`src/rtl/mac_operand_sequencer.sv`:
```
// Operand-side sequencer for C = A*B: walks (i, j, k), issues A/B reads and registers each product.
// Define MAC_SEQ_SIGNED_EN for a two's-complement multiply; the default build multiplies unsigned.
module mac_operand_sequencer #(
  parameter int M                      = 4,
  parameter int K                      = 4,
  parameter int N                      = 4,
  parameter int DATA_WIDTH_INIT_MATRIX = 32,
  localparam int MW = (M > 1) ? $clog2(M) : 1,
  localparam int KW = (K > 1) ? $clog2(K) : 1,
  localparam int NW = (N > 1) ? $clog2(N) : 1,
  localparam int W  = DATA_WIDTH_INIT_MATRIX
) (
  input  logic            clk,
  input  logic            resetn,
  input  logic            start,
  output logic            busy,
  output logic            done,
  output logic [MW-1:0]   row_addr_a,
  output logic [KW-1:0]   col_addr_a,
  output logic [KW-1:0]   row_addr_b,
  output logic [NW-1:0]   col_addr_b,
  input  logic [W-1:0]    data_in_a,
  input  logic [W-1:0]    data_in_b,
  output logic [2*W-1:0]  product_reg,
  output logic [MW-1:0]   matrix_a_row_addr_counter_reg,
  output logic [KW-1:0]   matrix_a_col_addr_counter_reg,
  output logic [KW-1:0]   matrix_b_row_addr_counter_reg,
  output logic [NW-1:0]   matrix_b_col_addr_counter_reg,
  output logic            mult_done_reg,
  output logic [1:0]      state_dbg
);

  // Handshake: start is a level sampled only in IDLE; mult_done_reg qualifies
  // product_reg and its counters for exactly that cycle, with no back-pressure.
  typedef enum logic [1:0] {
    S_IDLE  = 2'd0,
    S_RUN   = 2'd1,
    S_DRAIN = 2'd2,
    S_DONE  = 2'd3
  } state_t;

  localparam logic [MW-1:0] M_LAST = MW'(M - 1);
  localparam logic [KW-1:0] K_LAST = KW'(K - 1);
  localparam logic [NW-1:0] N_LAST = NW'(N - 1);

  state_t          state_q, state_d;
  logic            drain_cnt_q, drain_cnt_d;
  logic [MW-1:0]   i_q, i_d;
  logic [NW-1:0]   j_q, j_d;
  logic [KW-1:0]   k_q, k_d;
  logic            s1_valid_q, s1_valid_d;
  logic [MW-1:0]   s1_i_q, s1_i_d;
  logic [NW-1:0]   s1_j_q, s1_j_d;
  logic [KW-1:0]   s1_k_q, s1_k_d;
  logic [2*W-1:0]  product_q, product_d;
  logic [MW-1:0]   p_i_q, p_i_d;
  logic [NW-1:0]   p_j_q, p_j_d;
  logic [KW-1:0]   p_k_q, p_k_d;
  logic            mult_done_q, mult_done_d;
  logic            issue;
  logic [2*W-1:0]  a_ext, b_ext, mul_full;

  always_comb begin
`ifdef MAC_SEQ_SIGNED_EN
    a_ext = {{W{data_in_a[W-1]}}, data_in_a};
    b_ext = {{W{data_in_b[W-1]}}, data_in_b};
`else
    a_ext = {{W{1'b0}}, data_in_a};
    b_ext = {{W{1'b0}}, data_in_b};
`endif
    // Low 2W bits of the extended product are exact for both signednesses.
    mul_full = a_ext * b_ext;
  end

  always_comb begin
    state_d     = state_q;
    drain_cnt_d = drain_cnt_q;
    i_d         = i_q;
    j_d         = j_q;
    k_d         = k_q;
    issue       = 1'b0;
    case (state_q)
      S_IDLE: begin
        if (start) begin
          i_d     = '0;
          j_d     = '0;
          k_d     = '0;
          state_d = S_RUN;
        end
      end
      S_RUN: begin
        issue = 1'b1;
        // The final issue leaves the address registers parked on (M-1, N-1, K-1).
        if (i_q == M_LAST && j_q == N_LAST && k_q == K_LAST) begin
          state_d     = S_DRAIN;
          drain_cnt_d = 1'b0;
        end else if (k_q != K_LAST) begin
          k_d = k_q + 1'b1;
        end else begin
          k_d = '0;
          if (j_q != N_LAST) begin
            j_d = j_q + 1'b1;
          end else begin
            j_d = '0;
            i_d = i_q + 1'b1;
          end
        end
      end
      S_DRAIN: begin
        if (drain_cnt_q) state_d = S_DONE;
        else             drain_cnt_d = 1'b1;
      end
      S_DONE:  state_d = S_IDLE;
      default: state_d = S_IDLE;
    endcase

    s1_valid_d  = issue;
    s1_i_d      = i_q;
    s1_j_d      = j_q;
    s1_k_d      = k_q;

    mult_done_d = s1_valid_q;
    product_d   = product_q;
    p_i_d       = p_i_q;
    p_j_d       = p_j_q;
    p_k_d       = p_k_q;
    if (s1_valid_q) begin
      product_d = mul_full;
      p_i_d     = s1_i_q;
      p_j_d     = s1_j_q;
      p_k_d     = s1_k_q;
    end
  end

  always_ff @(posedge clk) begin
    if (!resetn) begin
      state_q     <= S_IDLE;
      drain_cnt_q <= 1'b0;
      i_q         <= '0;
      j_q         <= '0;
      k_q         <= '0;
      s1_valid_q  <= 1'b0;
      s1_i_q      <= '0;
      s1_j_q      <= '0;
      s1_k_q      <= '0;
      product_q   <= '0;
      p_i_q       <= '0;
      p_j_q       <= '0;
      p_k_q       <= '0;
      mult_done_q <= 1'b0;
    end else begin
      state_q     <= state_d;
      drain_cnt_q <= drain_cnt_d;
      i_q         <= i_d;
      j_q         <= j_d;
      k_q         <= k_d;
      s1_valid_q  <= s1_valid_d;
      s1_i_q      <= s1_i_d;
      s1_j_q      <= s1_j_d;
      s1_k_q      <= s1_k_d;
      product_q   <= product_d;
      p_i_q       <= p_i_d;
      p_j_q       <= p_j_d;
      p_k_q       <= p_k_d;
      mult_done_q <= mult_done_d;
    end
  end

  assign busy                          = (state_q != S_IDLE);
  assign done                          = (state_q == S_DONE);
  assign row_addr_a                    = i_q;
  assign col_addr_a                    = k_q;
  assign row_addr_b                    = k_q;
  assign col_addr_b                    = j_q;
  assign product_reg                   = product_q;
  assign matrix_a_row_addr_counter_reg = p_i_q;
  assign matrix_a_col_addr_counter_reg = p_k_q;
  assign matrix_b_row_addr_counter_reg = p_k_q;
  assign matrix_b_col_addr_counter_reg = p_j_q;
  assign mult_done_reg                 = mult_done_q;
  assign state_dbg                     = state_q;

endmodule

```
`config.mk`:
```
export PLATFORM = asap7
export DESIGN_NAME = mac_operand_sequencer
export DESIGN_NICKNAME = d
export VERILOG_FILES = /design/src/rtl/mac_operand_sequencer.sv
export SDC_FILE = /design/constraint.sdc
export NUM_CORES = 2
export LEC_CHECK = 0
export BUFFER_PORTS_ARGS = -buffer_cell BUFx2_ASAP7_75t_R
export CORE_UTILIZATION = 40
export CORNER = WC
export DETAILED_ROUTE_END_ITERATION = 8
export PLACE_DENSITY_LB_ADDON = 0.15
export SLEW_MARGIN = 20
export SYNTH_ARGS = -nofsm -noshare
export SYNTH_HDL_FRONTEND = slang
export SYNTH_SLANG_ARGS = --single-unit
```
`constraint.sdc`:
```
# times in ps, capacitances in fF
create_clock -name clk -period 2790 [get_ports clk]
set_clock_uncertainty 20 [all_clocks]
set_input_delay 418.5 -clock clk [delete_from_list [all_inputs] [get_ports clk]]
set_output_delay 418.5 -clock clk [all_outputs]
set_load 0.5 [all_outputs]
```
# Word-level counts from Yosys, hierarchy flattened

Index checks and enable logic that the tools add are counted.

Flip-flop bits (word level): 87
Bits in latches: 0
Bits in writable memories: 0
Memory bits (read-only): 0
Bits of input ports: 67
Word-level logic and storage cells: 62
Memories: 0

$add $sub $neg: 3
$mul: 1
Div/mod/pow operators: 0
$lt $le $gt $ge: 0
Equality and inequality tests: 14
Shifts and indexed selects: 0
Multiplexer cells: 19
Bitwise operators: 0
Reductions and logical operators: 11

Operators by type and width:

| operator            | count |
|---|---|
| $mul 32x32->64      | 1 |
| $mux 2              | 12 |
| $ne 2x2->1 const B  | 8 |
| $pmux 2 s2          | 3 |
| $eq 2x2->1 const B  | 5 |
| $pmux 2 s4          | 1 |
| $add 2x1->2 const B | 3 |
| $reduce_and 3->1    | 2 |
| $reduce_bool 2->1   | 3 |
| $reduce_and 5->1    | 1 |
| $reduce_and 4->1    | 1 |
| $eq 2x1->1 const B  | 1 |
| $logic_and 1x1->1   | 2 |
| $logic_not 2->1     | 1 |
| $mux 1              | 2 |
| $pmux 1 s2          | 1 |
| $reduce_and 2->1    | 1 |

# Depth between registers and ports, before layout

Word-level depth: 5
Depth in mapped cells: 33
Depth with buffers taken out: 28

# Worst setup path before layout

Ideal clock, no wire load.

Path kind: input port to flip-flop
Start: in data_in_a[31]
End: reg product_q[61], in the netlist product_reg[61]
Arrival time: 1913.4 ps
Required time: 2761.5 ps
Slack: 848.2 ps
Stages on the path: 33
Buffers on the path: 5
Cells stage by stage: BUFx2 > BUFx2 > BUFx2 > BUFx2 > AND2x2 > FAx1 > INVx1 > FAx1 > INVx1 > FAx1 > INVx1 > FAx1 > INVx1 > FAx1 > INVx1 > FAx1 > INVx1 > FAx1 > INVx1 > FAx1 > XNOR2x2 > INVx1 > AND2x2 > INVx1 > OA21x2 > AO21x1 > OA211x2 > OA21x2 > OA211x2 > OA31x2 > XNOR2x1 > OA211x2 > BUFx2

Cells in the longest elaborated chain, start to end: 1

RTL lines:

| what                 | RTL line | source |
|---|---|---|
| from (decl)          | 22       | `input logic [W-1:0] data_in_a,` |
| $mul 32x32->64       | 72       | `mul_full = a_ext * b_ext;` |
| to (signal assigned) | 161      | `product_q <= product_d;` |
| to (decl)            | 55       | `logic [2*W-1:0] product_q, product_d;` |

No other way between the ends.
A chain may end at the register's enable or synchronous reset.

# Final worst setup path

Start: in data_in_a[12]
End: reg product_q[59], in the netlist product_reg[59]

The elaborated chain is that of the path after synthesis.

==> flow_summary.ini <==
[outcome]
status = finished clean

[clocking]
cts_tree = done
cts_setup_buffers = 0
ctsRootBufferMaster = BUFx8
clkTransAtPathRegs_ps = 27
cts_buffers = 9
clkSinkCount = 87
htree_levels = 3
cts.repair.resized = 0
hold_buffers = 0
clk_latency_ps = 80
cts_max_path_buffers = 2

[run]
cap_violations = 0

[sta]
max_slew_margin = 0.226
rsz0062_at_grt = false
hold_viol_final = 0
final_max_slew_viol_count = 0
finalCriticalPeriod_ps = 1999
fin_ws_ps = 791
finalSetupViolations = 0
fmax_ghz = 0.500
tns_ps = 0
fin_crit_sh = 0.717
worst_pin_slew_ps = 248

[setup_path]
arrival_ps = 2049
cp.required_ps = 2839
end_kind = flip-flop
path_class = input port to flip-flop
critPathLaunchType = input port
critPathMaxFanout = 22

[yosys]
ys.flop_type = DFFHQNx1
syn-num-nets = 6131
synth-async-reset-ratio = 0
synth_warnings = 1
syn-cell-area_um2 = 530
synthTopCellsByCount = INVx1 (1675), AND2x2 (1027), FAx1 (883), BUFx2 (298), NAND2x1 (215)
synthesis.area_per_instance_um2 = 0.102
ys_types = 40
synth_most_common_cell = INVx1
ys_ff_latch = 87
yosys.area.top_type_share = 0.340
syn-instance-count = 5181
synth.area.top_cells = FAx1 (34%), AND2x2 (17%), INVx1 (14%)
ys_seq_area_frac = 0.0479
yosysTopAreaCell = FAx1

[cells_and_area]
antennaDiodeCount = 0
fillers = 7413
largest_reg_flops = 64
layout-drive-gt1-share = 0.362
syn_to_final_growth_pct = 1.42
final_cells = 5447
final_net_count = 6056

[global_route]
grt_use_m2 = 0.273
grt_overflow = 0
track_usage = 0.101
grt_pass1_vias = 34516
grt_max_degree = 47
grt_pass1_wl_um = 19200
grt.busiest_layer = M2
grt_util_m4 = 0.0138
grt.m3_usage = 0.195

[routing]
drt_wl_total_um = 12000
viasPerCell = 6.55
wl_per_cell_um = 2.20
drt-initial-drc-count = 983
drcViolationCount = 0
dr.pass1.iters = 6
ant_nets = 0
num_vias = 35697

[place]
pre_cts_ws_ps = 736
gp_congestion = 0.589
io_buffers = 151
placed_cells = 5425
dp_hpwl_um = 10400

[die]
start_util = 0.403
rows = 134
die_w_um = 38.4
coreArea_um2 = 1310
dieArea_um2 = 1470
die_y_um = 38.4
pin_count = 152

[min_path]
hp-class = flip-flop to flip-flop
-- layer usage --
layer / wire length, um / vias to the layer above
M1: - / 12314
M2: 5220 / 21486
M3: 5670 / 1773
M4: 938 / 124
M5: 142 / 0
M6: 0 / 0
M7: 0 / -
-- placed cells by master, fill, tap and decap left out, types with 60 or more instances in the layout --
| cell | synthesis | final |
|---|---|---|
| INVx1 | 1675 | 1674 |
| AND2x2 | 1027 | 1027 |
| FAx1 | 883 | 883 |
| NAND2x1 | 215 | 215 |
| BUFx2 | 298 | 204 |
| XNOR2x2 | 169 | 169 |
| XOR2x2 | 125 | 125 |
| AO21x1 | 93 | 93 |
| DFFHQNx1 | 87 | 86 |
| NOR2x1 | 84 | 84 |
| OR2x2 | 81 | 81 |
| OA21x2 | 76 | 76 |
| OA211x2 | 64 | 64 |
| AND3x1 | 61 | 61 |
| MAJx2 | 60 | 60 |
-- cells by family after synthesis --
group,after synthesis,share of synthesized area
AO/OA/AOI/OAI,324,0.0669
AND/OR/NAND/NOR,1545,0.257
buffers and inverters,1974,0.180
adder cells (fa/ha/maj),943,0.355
flip-flops,87,0.0479
XOR/XNOR,308,0.0937
-- metrics by stage --
stage,area [um^2],util,hold slack [ps]
finish,537,0.408,78.2
global placement,532,0.405,78.1
global route,537,0.408,83.1
CTS,536,0.408,79.1
detailed placement,533,0.405,78.3
floorplan,530,-,75.0
-- critical path, cell delays in order --
cell and delay [ps]:
BUFx2 47, BUFx2 108, AND2x2 63, FAx1 73, INVx1 31, FAx1 70, INVx1 30, FAx1 62
INVx1 28, FAx1 112, XOR2x2 74, FAx1 61, INVx1 30, FAx1 120, INVx1 50, FAx1 147
XOR2x2 89, NAND2x1 28, NOR2x1 28, AND2x2 39, AOI22x1 22, OA211x2 67, AO22x1 61, OAI21x1 38
AO21x1 38, XNOR2x2 54, OA211x2 47
-- cell type report --
| type | instances | area [um^2] | share of cell area |
|---|---|---|---|
| clock buffers | 12 | 2.42 | 0.00451 |
| clock inverters | 4 | 0.831 | 0.00155 |
| inverters | 1675 | 73.3 | 0.136 |
| multi-input cells | 3120 | 409 | 0.762 |
| flip-flops and latches | 87 | 25.4 | 0.0473 |
| well taps | 336 | 9.80 | 0.0182 |
| repair buffers | 213 | 16.3 | 0.0303 |
-- worst paths after layout --
path                                       from         endpoint  slack (ps)  cells after the start
worst max-delay path              data_in_a[12]  product_reg[59]         791                     27
worst min-delay path            product_reg[33]  product_reg[33]          78                      2
worst max register to register      mult_done_d   product_reg[0]        2243                      5
worst min register to register  product_reg[33]  product_reg[33]          78                      2
Power is left out: the tool's default activity adds up to more than one toggle a clock period on the data nets, which glitch-free logic cannot reach.
